--- config.mk ---
export PLATFORM = ihp-sg13g2
export DESIGN_NAME = pulse_period_monitor
export DESIGN_NICKNAME = d
export VERILOG_FILES = /design/src/rtl/pulse_monitor_pkg.sv /design/src/rtl/sync_edge_detect.sv /design/src/rtl/pulse_period_monitor.sv
export SDC_FILE = /design/constraint.sdc
export NUM_CORES = 1
export LEC_CHECK = 0
export BUFFER_PORTS_ARGS = -buffer_cell sg13g2_buf_2
export CAP_MARGIN = 10
export CORE_MARGIN = 20
export CORE_UTILIZATION = 40
export DETAILED_ROUTE_END_ITERATION = 10
export MAX_ROUTING_LAYER = Metal4
export PLACE_DENSITY_LB_ADDON = 0.05
export SLEW_MARGIN = 40
export SYNTH_ARGS = -nofsm -noshare
export SYNTH_HDL_FRONTEND = slang
export SYNTH_SLANG_ARGS = --single-unit
--- constraint.sdc ---
create_clock -name i_clk -period 4.8 [get_ports i_clk]
set_input_delay 0.96 -clock i_clk [delete_from_list [all_inputs] [get_ports i_clk]]
set_output_delay 0.96 -clock i_clk [all_outputs]
set_load 0.05 [all_outputs]
--- src/rtl/pulse_monitor_pkg.sv ---
// Shared FSM encoding and default configuration for the pulse period monitor.
package pulse_monitor_pkg;

  typedef enum logic [1:0] {
    ST_IDLE      = 2'd0,
    ST_MEASURE   = 2'd1,
    ST_TIMED_OUT = 2'd2
  } state_e;

  localparam int          DEF_CNT_WIDTH       = 32;
  localparam logic [31:0] DEF_EXPECTED_PERIOD = 32'd10000000;
  localparam logic [31:0] DEF_TOLERANCE       = 32'd16;
  localparam logic [31:0] DEF_TIMEOUT         = 32'd20000000;
  localparam int          DEF_LOCK_COUNT      = 4;

endpackage

--- src/rtl/sync_edge_detect.sv ---
// Two-flop synchronizer for an asynchronous input followed by a registered
// rising-edge detector.
module sync_edge_detect (
  input  logic i_clk,
  input  logic i_rst,
  input  logic i_async,
  output logic o_rise
);

  logic meta_q;
  logic sync_q;
  logic sync_dly_q;
  logic rise_q;

  always_ff @(posedge i_clk or posedge i_rst) begin
    if (i_rst) begin
      meta_q     <= 1'b0;
      sync_q     <= 1'b0;
      sync_dly_q <= 1'b0;
      rise_q     <= 1'b0;
    end else begin
      meta_q     <= i_async;
      sync_q     <= meta_q;
      sync_dly_q <= sync_q;
      rise_q     <= sync_q & ~sync_dly_q;
    end
  end

  assign o_rise = rise_q;

endmodule

--- src/rtl/pulse_period_monitor.sv ---
// Measures the period between rising edges of an asynchronous pulse, flags
// in-range periods, tracks lock and declares a timeout when edges stop.
module pulse_period_monitor
  import pulse_monitor_pkg::*;
#(
  parameter int          CNT_WIDTH       = DEF_CNT_WIDTH,
  parameter logic [31:0] EXPECTED_PERIOD = DEF_EXPECTED_PERIOD,
  parameter logic [31:0] TOLERANCE       = DEF_TOLERANCE,
  parameter logic [31:0] TIMEOUT         = DEF_TIMEOUT,
  parameter int          LOCK_COUNT      = DEF_LOCK_COUNT
) (
  input  logic                 i_clk,
  input  logic                 i_rst,
  input  logic                 i_pulse,
  output logic [CNT_WIDTH-1:0] o_period,
  output logic                 o_valid,
  output logic                 o_in_range,
  output logic                 o_timeout,
  output logic                 o_locked
);

  localparam int LW = $clog2(LOCK_COUNT + 1);
  localparam logic [CNT_WIDTH:0]   EXP_W    = (CNT_WIDTH + 1)'(EXPECTED_PERIOD);
  localparam logic [CNT_WIDTH:0]   TOL_W    = (CNT_WIDTH + 1)'(TOLERANCE);
  localparam logic [CNT_WIDTH-1:0] TMO_LAST = CNT_WIDTH'(TIMEOUT - 32'd1);
  localparam logic [LW-1:0]        LOCK_MAX = LW'(LOCK_COUNT);

  if ((TIMEOUT <= ({1'b0, EXPECTED_PERIOD} + {1'b0, TOLERANCE})) ||
      ((TIMEOUT >> CNT_WIDTH) != 32'd0) || (LOCK_COUNT < 1)) begin : g_bad_cfg
    $error("pulse_period_monitor: TIMEOUT/LOCK_COUNT configuration is invalid");
  end

  logic rise;

  sync_edge_detect u_sync (
    .i_clk   (i_clk),
    .i_rst   (i_rst),
    .i_async (i_pulse),
    .o_rise  (rise)
  );

  state_e               state_q;
  logic [CNT_WIDTH-1:0] cnt_q;
  logic [LW-1:0]        lock_q;
  logic [CNT_WIDTH-1:0] period_q;
  logic                 valid_q;
  logic                 in_range_q;
  logic                 timeout_q;
  logic                 locked_q;

  logic [CNT_WIDTH-1:0] period_d;
  logic [CNT_WIDTH:0]   period_ext;
  logic [CNT_WIDTH:0]   diff_d;
  logic                 in_range_d;
  logic [LW-1:0]        lock_d;

  // The extra MSB keeps the deviation from wrapping for periods below nominal.
  always_comb begin
    period_d   = cnt_q + CNT_WIDTH'(1);
    period_ext = {1'b0, period_d};
    diff_d     = (period_ext >= EXP_W) ? (period_ext - EXP_W) : (EXP_W - period_ext);
    in_range_d = (diff_d <= TOL_W);
    lock_d     = '0;
    if (in_range_d) begin
      lock_d = (lock_q == LOCK_MAX) ? lock_q : lock_q + LW'(1);
    end
  end

  always_ff @(posedge i_clk or posedge i_rst) begin
    if (i_rst) begin
      state_q    <= ST_IDLE;
      cnt_q      <= '0;
      lock_q     <= '0;
      period_q   <= '0;
      valid_q    <= 1'b0;
      in_range_q <= 1'b0;
      timeout_q  <= 1'b0;
      locked_q   <= 1'b0;
    end else begin
      valid_q <= 1'b0;
      case (state_q)
        ST_IDLE: begin
          cnt_q <= '0;
          if (rise) begin
            state_q <= ST_MEASURE;
          end
        end
        ST_MEASURE: begin
          if (rise) begin
            period_q   <= period_d;
            in_range_q <= in_range_d;
            valid_q    <= 1'b1;
            lock_q     <= lock_d;
            locked_q   <= (lock_d == LOCK_MAX);
            cnt_q      <= '0;
          end else if (cnt_q == TMO_LAST) begin
            state_q   <= ST_TIMED_OUT;
            timeout_q <= 1'b1;
            lock_q    <= '0;
            locked_q  <= 1'b0;
          end else begin
            cnt_q <= cnt_q + CNT_WIDTH'(1);
          end
        end
        ST_TIMED_OUT: begin
          // The interval ending at this edge has unknown start, so no strobe.
          if (rise) begin
            state_q   <= ST_MEASURE;
            cnt_q     <= '0;
            timeout_q <= 1'b0;
          end
        end
        default: begin
          state_q <= ST_IDLE;
          cnt_q   <= '0;
        end
      endcase
    end
  end

  assign o_period   = period_q;
  assign o_valid    = valid_q;
  assign o_in_range = in_range_q;
  assign o_timeout  = timeout_q;
  assign o_locked   = locked_q;

endmodule

==> results.yml, run 1 <==
sta:
  slew-limit-headroom_pct: 78.95
  worst_clock_skew_ns: 0.005578
  worst_pin_slew_ns: 0.5279
  fin_crit_sh_pct: 61.83
  finalHoldViolCount: 0
  fin_ws_ns: 1.832
  fin_setup_tns_ns: 0
  min_period_ns: 2.968
  setup_viol: 0
  slew_violations: 0
  hold_ws_ns: 0.1917
  drv_fanout: 1
  rsz0062_at_grt: "false"
  fmax_ghz: 0.3369
finish:
  diodes: 0
  finalNetCount: 695
  drive_gt1_share_pct: 9.380
  fillers: 1392
  final_common_cell: "o21ai_1"
  layout_common_cells: "103 x o21ai_1, 83 x nand2_1, 77 x dfrbpq_1, 60 x buf_1, 46 x nor2_1"
  area_growth_pct: 8.973
  final_core_util_pct: 45.13
logic_synthesis:
  synthCells: 642
  ys_warn_count: 1
  ys_seq_elements: 77
  synth_flop_cell: "dfrbpq_1"
  syn_area_sq_um: 9261
  synth.net_count: 645
  synth.distinct_cells: 33
  synth_area_leader_cell: "dfrbpq_1"
  synthTopCellsByArea: "dfrbpq_1 41%, o21ai_1 10%, nand2_1 6.5%, xnor2_1 4.4%, nor2_1 3.6%"
  yosysTopAreaCellShare_pct: 40.73
  ys_seq_area_share_pct: 40.73
  syn_avg_cell_area_sq_um: 14.42
placement:
  hpwl_um: 15480
  dp_slack_ns: 1.935
  io_buffers: 38
  globalplace.congestion: 0.5916
global_route:
  antenna_found_initial: 0
  grt_pass1_vias: 4824
  globalRouteOverflowTotal: 0
  grtUsageTotal_pct: 10.32
  grt_max_degree: 17
  grt_pass1_wl_um: 31280
critical_path:
  endpoint_kind: "register"
  path_class: "register to register"
  critPathArrivalTime_ns: 3.14
  worstPathRequired_ns: 4.97
  crit_path_start_kind: "register"
  cp_max_fo: 8
  reg2reg_slack_ns: 1.83
cts:
  cts_made_buffers: 17
  ctsResizeCount: 0
  clk_pin_slew_worst_paths_ns: 0.03
  post-cts-setup-buffers: 0
  cts_buffer_depth: 2
  cts_tree: "built"
  ctsHoldBuffers: 0
  htree_levels: 4
  clock_sinks: 77
  clock_latency_ns: 0.30
  cts-root-buf: "buf_8"
detailed_routing:
  via_count: 4642
  drt_iter0_drc: 211
  route.detailed.drc: 0
  drtAntennaViolNets: 0
  routedWlPerCell_um: 28.49
  drt_pass1_iterations: 4
  vias_per_cell: 6.698
  routed_wl_um: 19740
power:
  ir_worst_vdd_uv: 1655
  p_leak_nw: 812.5
  power_density_nw_per_um2: 172.1
outcome:
  violations: "max-fanout violations"
  status: "finished with violations"
floorplan:
  rows: 39
  initial_core_util_pct: 41.42
  io_pins: 39
  n_tap_cell: 0
  dieArea_sq_um: 36920
  die_w_um: 192.2
  core_sq_um: 22360
  dieHeight_um: 192.2
job:
  maxCapViolations: 0
worst_hold_path:
  min_path_type: "register to register"
==> cells by family (layout without fill, tap and decap cells) <==
logic type / count (synthesis) / in the layout / share of synthesized area, %
simple gates: 282 / 282 / 27.98
compound gates: 149 / 149 / 15.44
buf+inv: 94 / 145 / 9.307
flops: 77 / 77 / 40.73
xor+xnor: 33 / 33 / 5.173
mux: 7 / 7 / 1.372
==> layer usage <==
layer   part of all wire (%)  global-route usage (%)  up-vias  routed length [um]
Metal1                     -                       -     2371                   -
Metal3                    46                   12.37      117                8996
Metal4                   3.7                  0.3169        0                 740
Metal2                    51                   17.67     2154               10010
Metal5                     0                       -        -                   0
==> Yosys cell counts, types with 6 or more instances <==
cell type and n:
o21ai_1 103, nand2_1 83, dfrbpq_1 77, nor2_1 46, buf_1 34, xnor2_1 28
inv_1 27, a21oi_1 24, nand4_1 21, nor4_1 20, nor3_1 19, buf_2 17
nand3_1 16, and2_1 15, nand2b_1 11, a21o_1 9, buf_8 9, nor2b_1 8
a22oi_1 7, buf_4 7, mux2_1 7, or2_1 7, a221oi_1 6, and4_1 6
or3_1 6
==> worst max-delay path, cell delays in order (launching register included) <==
cell and delay (ns):
dfrbpq_1 0.25, nand4_1 0.48, buf_1 0.24, o21ai_1 0.28, a21o_1 0.23, nand4_1 0.31
a221oi_1 0.31, nand4_1 0.36, or4_1 0.29, o21ai_1 0.09
==> registers in the layout, summed over array words and instances, names as in the netlist <==
name,cells
u_sync.sync_q,1
cnt_q,32
o_locked,1
o_period,32
o_valid,1
u_sync.sync_dly_q,1
u_sync.o_rise,1
o_timeout,1
u_sync.meta_q,1
o_in_range,1
state_q,2
lock_q,3
==> through the flow <==
step                cell area [sq um]  total power [mW]  std cells
CTS                             10090             1.753        693
global placement                 9326             1.034        673
detailed placement               9326             1.035        673
finish                          10090             1.737        693
floorplan                        9261             1.015        642
global route                    10090             1.791        693
==> path summary, 6_finish.rpt <==
| check | depth (start not counted) | to | startpoint |
|---|---|---|---|
| worst max-delay path | 9 | o_locked | cnt_q[1] |
| worst min-delay path | 0 | u_sync.sync_q | u_sync.meta_q |
| worst max register to register | 9 | o_locked | cnt_q[1] |
| worst min register to register | 0 | u_sync.sync_q | u_sync.meta_q |
| max in group asynchronous | 5 | cnt_q[21] | i_rst |
| min in group asynchronous | 2 | state_q[0] | i_rst |
==> where the power goes <==
group | total [mW] | internal (mW) | switching (mW)
clock network | 0.711 | 0.500 | 0.210
registers | 0.925 | 0.909 | 0.0164
logic | 0.100 | 0.0297 | 0.0706
total | 1.74 | 1.44 | 0.297
==> cell type report <==
| type | instances | area, sq um | area share [%] |
|---|---|---|---|
| Multi-Input combinational cell | 471 | 4627 | 45.85 |
| Clock inverter | 3 | 16.33 | 0.1618 |
| Clock buffer | 17 | 749.3 | 7.425 |
| Timing Repair Buffer | 98 | 780.2 | 7.731 |
| Sequential cell | 77 | 3772 | 37.38 |
| Inverter | 27 | 147.0 | 1.456 |
No activity file was read; power rests on OpenSTA's default activity.
==> run 2: changes to the inputs <==
--- a/config.mk
+++ b/config.mk
@@ -5,6 +5,7 @@
 export SDC_FILE = /design/constraint.sdc
 export NUM_CORES = 1
 export LEC_CHECK = 0
+export ABC_AREA = 1
 export BUFFER_PORTS_ARGS = -buffer_cell sg13g2_buf_2
 export CAP_MARGIN = 10
 export CORE_MARGIN = 20
==> constraint.sdc (replaced) <==
create_clock -name i_clk -period 2.61 [get_ports i_clk]
set_input_delay 0.522 -clock i_clk [delete_from_list [all_inputs] [get_ports i_clk]]
set_output_delay 0.522 -clock i_clk [all_outputs]
set_load 0.05 [all_outputs]
==> results.yml, run 2 <==
global_route:
  antenna_found_initial: 0
  globalRouteOverflowTotal: 0
  grt_max_degree: 17
  grt_pass1_vias: 4262
  grt_pass1_wl_um: 25780
  grtUsageTotal_pct: 9.686
floorplan:
  initial_core_util_pct: 41.15
  die_w_um: 179.4
  io_pins: 39
  n_tap_cell: 0
  dieArea_sq_um: 32170
  core_sq_um: 18880
  dieHeight_um: 179.4
  rows: 36
finish:
  instances_no_fill: 726
  final_common_cell: "buf_1"
  diodes: 0
  fillers: 1140
  drive_gt1_share_pct: 17.63
  layout_common_cells: "119 x buf_1, 101 x nand2_1, 75 x dfrbpq_1, 64 x inv_1, 59 x nor2_1"
  area_growth_pct: 27.38
  finalNetCount: 728
detailed_routing:
  wl_metal4_um: 429
  wl_metal2_um: 8125
  drt_pass1_iterations: 4
  metal3_length_um: 7410
  vias_per_cell: 5.683
  drt_iter0_drc: 176
  route.detailed.drc: 0
  via_count: 4126
  routedWlPerCell_um: 21.99
  drtAntennaViolNets: 0
  routed_wl_um: 15970
logic_synthesis:
  ys_seq_area_share_pct: 48.56
  synth.distinct_cells: 26
  synthCells: 550
  synth_common_cells: "118 x nand2_1, 77 x dfrbpq_1, 66 x nor2_1"
  synthTopCellsByArea: "dfrbpq_1 49%, nand2_1 11%, nor2_1 6.2%, a21oi_1 6.0%, o21ai_1 4.9%"
  syn_area_sq_um: 7767
  syn_avg_cell_area_sq_um: 14.12
  synth_flop_cell: "dfrbpq_1"
  yosysTopAreaCellShare_pct: 48.56
  synth_most_common_cell: "nand2_1"
  synth.net_count: 553
  ys_warn_count: 1
  synth_area_leader_cell: "dfrbpq_1"
  ys_seq_elements: 77
placement:
  io_buffers: 38
  placed_cells: 671
  globalplace.congestion: 0.5981
  hpwl_um: 12050
power:
  clockPowerShare_pct: 37.8
  swShare_pct: 19.93
  intPower_mw: 2.785
  seq_power_share_pct: 50.9
  switchingPower_uw: 693.4
  combPwrFrac_pct: 11.4
  power_density_nw_per_um2: 351.6
  p_leak_nw: 609.6
  power.total_mw: 3.479
  ir_worst_vdd_uv: 6547
sta:
  setup_viol: 5
  worst_pin_slew_ns: 0.3534
  fin_ws_ns: -0.06221
  fin_crit_sh_pct: 102.4
  drv_fanout: 1
  rsz0062_at_grt: "true"
  fmax_ghz: 0.3742
  slew_violations: 0
  finalHoldViolCount: 0
  min_period_ns: 2.672
  worst_clock_skew_ns: 0.007614
  slew-limit-headroom_pct: 85.91
cts:
  htree_levels: 4
  cts_made_buffers: 17
  clock_sinks: 77
  cts_tree: "built"
  cts_buffer_depth: 2
  ctsHoldBuffers: 0
  clock_latency_ns: 0.30
  clk_pin_slew_worst_paths_ns: 0.03
  cts-root-buf: "buf_8"
critical_path:
  cp_max_fo: 5
  worstPathRequired_ns: 2.77
  critPathArrivalTime_ns: 2.83
  path_class: "register to register"
  crit_path_start_kind: "register"
  endpoint_kind: "register"
outcome:
  violations: "max-fanout violations, negative setup slack"
  status: "finished with violations"
worst_hold_path:
  min_path_type: "register to register"
job:
  maxCapViolations: 0
==> run 2: cell types whose count changed after synthesis, moves of 20 or more <==
| cell | delta |
|---|---|
| buf_1 | -20 |
| nand2_1 | +35 |
| inv_1 | +36 |
| o21ai_1 | -61 |
| nor2_1 | +20 |
| a21oi_1 | +27 |
==> run 2: cell type report <==
| type | instances | area [sq um] | area share, % |
|---|---|---|---|
| Clock buffer | 17 | 749.3 | 7.574 |
| Clock inverter | 3 | 16.33 | 0.1650 |
| Inverter | 63 | 346.6 | 3.503 |
| Multi-Input combinational cell | 391 | 3614 | 36.53 |
| Sequential cell | 77 | 3776 | 38.16 |
| Timing Repair Buffer | 175 | 1392 | 14.07 |
==> run 2: worst max-delay path, stage by stage (launching register included) <==
cell and delay (ns):
dfrbpq_1 0.18, buf_2 0.08, nand3_1 0.12, nor3_2 0.12, nand4_1 0.17, nor3_2 0.13, nand4_1 0.14, buf_1 0.11
nor3_2 0.09, nand4_1 0.11, buf_2 0.13, nor3_2 0.10, nand4_1 0.16, nand2_1 0.07, nand2_1 0.14, nand2_1 0.07
nor2_1 0.05, a21oi_1 0.09, nand2_2 0.08, nand2_1 0.04, nand2b_1 0.07, nor2_2 0.10, nand3_1 0.12, o21ai_1 0.07
==> run 2: cells by family after synthesis <==
| family | share of synthesized area, % |
|---|---|
| compound gates | 11.19 |
| xor+xnor | 3.177 |
| mux | 0.9344 |
| buf+inv | 6.774 |
| simple gates | 29.36 |
| flops | 48.56 |
==> run 2: metrics by stage <==
step	setup slack (ns)	area [sq um]	hold WS (ns)	TNS, ns	utilization, %
final	-0.06221	9894	0.1966	-0.1310	52.41
after global routing	-0.2917	9894	0.2056	-1.282	52.41
after CTS	-0.02743	9711	0.1999	-0.03439	51.44
after detailed placement	-0.1681	8686	0.1887	-0.5961	46.01
after global placement	-0.1039	8686	0.1935	-0.4048	46.01
after floorplan	0.08042	7767	0.1836	0	-
==> run 2: worst paths after layout <==
check	endpoint	cells after the start	startpoint	slack (ns)
setup / recovery	lock_q[1]	23	cnt_q[2]	-0.06
hold / removal	u_sync.sync_q	0	u_sync.meta_q	0.20
setup reg to reg	lock_q[1]	23	cnt_q[2]	-0.06
hold reg to reg	u_sync.sync_q	0	u_sync.meta_q	0.20
max in group asynchronous	cnt_q[14]	5	i_rst	1.40
min in group asynchronous	o_timeout	2	i_rst	0.63
==> run 2: what timing repair did <==
action / in CTS / in global routing
cloned: 0 / 0
gates resized for setup: 24 / 21
endpoints found under the setup margin: 5 / 5
pin swaps: 10 / 8
setup buffers: 21 / 14
==> run 2: metal layers <==
layer	share of wire [%]	GRT usage, %
Metal2	51	17.07
Metal3	46	11.46
Metal4	2.7	0
Metal5	0	-
==> run 2: power by group through the flow <==
stage / sequential (mW) / combinational, mW / clock, mW
2_1_floorplan: 1.91 / 0.130 / 0
3_3_place_gp: 1.77 / 0.376 / 0
3_5_place_dp: 1.78 / 0.375 / 0
4_1_cts: 1.77 / 0.401 / 1.33
5_1_grt: 1.78 / 0.430 / 1.38
6_report: 1.77 / 0.395 / 1.31
==> run 3: changes to the inputs <==
--- a/config.mk
+++ b/config.mk
@@ -16,4 +16,5 @@
 export SLEW_MARGIN = 40
 export SYNTH_ARGS = -nofsm -noshare
 export SYNTH_HDL_FRONTEND = slang
+export SYNTH_HIERARCHICAL = 1
 export SYNTH_SLANG_ARGS = --single-unit
==> results.yml, run 3 <==
detailed_routing:
  drt_iter0_drc: 179
  drt_pass1_iterations: 4
  route.detailed.drc: 0
  via_count: 4315
  routedWlPerCell_um: 21.32
  vias_per_cell: 5.597
  drtAntennaViolNets: 0
  routed_wl_um: 16440
sta:
  slew_violations: 0
  finalHoldViolCount: 0
  min_period_ns: 2.779
  fmax_ghz: 0.3598
  fin_ws_ns: -0.1689
  fin_setup_tns_ns: -0.7746
  worst_clock_skew_ns: 0.02165
  slew-limit-headroom_pct: 84.80
  setup_viol: 5
  worst_pin_slew_ns: 0.3811
  drv_fanout: 1
  fin_crit_sh_pct: 106.5
  rsz0062_at_grt: "true"
critical_path:
  crit_path_start_kind: "register"
  path_class: "register to register"
  worstPathRequired_ns: 2.80
  endpoint_kind: "register"
  cp_max_fo: 4
  critPathMaxStageDelay_ns: 0.20
  critPathArrivalTime_ns: 2.97
  slowest_stage: "dfrbpq_2"
  crit_top_cell: "nand2_1"
  rr_worst_depth: 30
cts:
  clk_pin_slew_worst_paths_ns: 0.03
  clock_latency_ns: 0.30
  htree_levels: 4
  cts_tree: "built"
  cts_buffer_depth: 2
  cts_made_buffers: 17
  clock_sinks: 77
  cts-root-buf: "buf_8"
placement:
  placed_cell_area_sq_um: 9130
  globalplace.congestion: 0.5838
  dp_slack_ns: -0.2570
  io_buffers: 38
  hpwl_um: 12990
power:
  seq_power_share_pct: 52.0
  p_leak_nw: 602.9
  power_density_nw_per_um2: 329.9
  combPwrFrac_pct: 9.3
  ir_worst_vdd_uv: 5736
  power.total_mw: 3.364
  clockPowerShare_pct: 38.7
  switchingPower_uw: 634.0
  intPower_mw: 2.730
  swShare_pct: 18.85
outcome:
  violations: "max-fanout violations, negative setup slack"
  status: "finished with violations"
logic_synthesis:
  synth_flop_cell: "dfrbpq_1"
  synth.distinct_cells: 27
  syn_area_sq_um: 7831
  synthCells: 558
  yosysTopAreaCellShare_pct: 48.17
  ys_warn_count: 4
  synth_area_leader_cell: "dfrbpq_1"
  ys_seq_elements: 77
  synthTopCellsByArea: "dfrbpq_1 48%, nand2_1 12%, o21ai_1 6.0%, nor2_1 5.3%, inv_1 4.8%"
  synth_most_common_cell: "nand2_1"
  synth_common_cells: "127 x nand2_1, 77 x dfrbpq_1, 69 x inv_1"
  syn_avg_cell_area_sq_um: 14.03
  synth.net_count: 561
  ys_seq_area_share_pct: 48.17
worst_hold_path:
  min_path_type: "register to register"
  min_path_cells: 0
floorplan:
  io_pins: 39
  initial_core_util_pct: 41.20
  core_sq_um: 19010
  rows: 36
  die_w_um: 179.9
  dieHeight_um: 179.9
  dieArea_sq_um: 32370
  n_tap_cell: 0
finish:
  drive_gt1_share_pct: 17.64
  diodes: 0
  layout_common_cells: "150 x buf_1, 115 x nand2_1, 73 x dfrbpq_1, 68 x inv_1, 56 x buf_2"
  fillers: 1126
  final_common_cell: "buf_1"
  finalNetCount: 773
  area_growth_pct: 30.24
  final_cell_area_sq_um: 10200
global_route:
  grtUsageTotal_pct: 9.789
  globalRouteOverflowTotal: 0
  grt_pass1_vias: 4285
  antenna_found_initial: 0
  grt_max_degree: 17
  grt_pass1_wl_um: 26070
job:
  maxCapViolations: 0
[run 3: routing by layer]
layer	wire, um	share of wire, %	global-route usage (%)
Metal2	8702	53	17.19
Metal3	7349	45	11.64
Metal4	382	2.3	0
Metal5	0	0	-
[run 3: layout make-up]
type	instances	area [sq um]	share of cell area, %
Sequential cell	77	3779	37.06
Inverter	72	415.5	4.074
Clock inverter	3	16.33	0.1601
Multi-Input combinational cell	395	3618	35.47
Timing Repair Buffer	207	1620	15.89
Clock buffer	17	749.3	7.347
[run 3: power groups by stage]
stage / Combinational [mW] / Sequential [mW] / Clock (mW)
6_report: 0.314 / 1.75 / 1.30
3_5_place_dp: 0.317 / 1.76 / 0
5_1_grt: 0.340 / 1.76 / 1.38
4_1_cts: 0.320 / 1.75 / 1.33
3_3_place_gp: 0.316 / 1.75 / 0
2_1_floorplan: 0.0995 / 1.87 / 0
[run 3: what timing repair did]
| item | CTS | global route |
|---|---|---|
| setup buffers | 9 | 16 |
| hold buffers | 0 | 0 |
| endpoints found under the setup margin | 5 | 6 |
| pin swaps | 5 | 19 |
| resized for setup | 13 | 26 |
| endpoints found under the hold margin | 0 | 0 |
[run 3: through the flow]
step | cells | hold slack, ns | util, %
finish | 771 | 0.1975 | 53.66
global route | 771 | 0.2086 | 53.66
CTS | 758 | 0.2021 | 52.63
detailed placement | 729 | 0.1880 | 48.03
global placement | 729 | 0.1887 | 48.03
floorplan | 558 | 0.1836 | -
[run 3: worst paths after layout]
path / from / to / slack [ns]
min: u_sync/meta_q / u_sync/sync_q / 0.20
max in group asynchronous: i_rst / o_period[9] / 1.42
min in group asynchronous: i_rst / u_sync/o_rise / 0.50
max reg2reg: cnt_q[0] / o_locked / -0.17
min reg2reg: u_sync/meta_q / u_sync/sync_q / 0.20
max: cnt_q[0] / o_locked / -0.17
[run 3: logic make-up (layout without fill, tap and decap cells)]
| logic type | Yosys count | count (layout) | share of synthesized area (%) |
|---|---|---|---|
| xor gates and xnor gates | 13 | 13 | 2.410 |
| buffers and inverters | 86 | 299 | 7.020 |
| DFF | 77 | 77 | 48.17 |
| AOI/OAI and AO/OA | 95 | 95 | 11.12 |
| and+or+nand+nor | 283 | 283 | 30.35 |
| muxes | 4 | 4 | 0.9268 |
[run 3: critical path: cells and delay by family, from the launching register on]
family	cells	cell delay (ns)
flip-flops	1	0.20
AND/OR/NAND/NOR	24	1.99
buffers and inverters	6	0.47
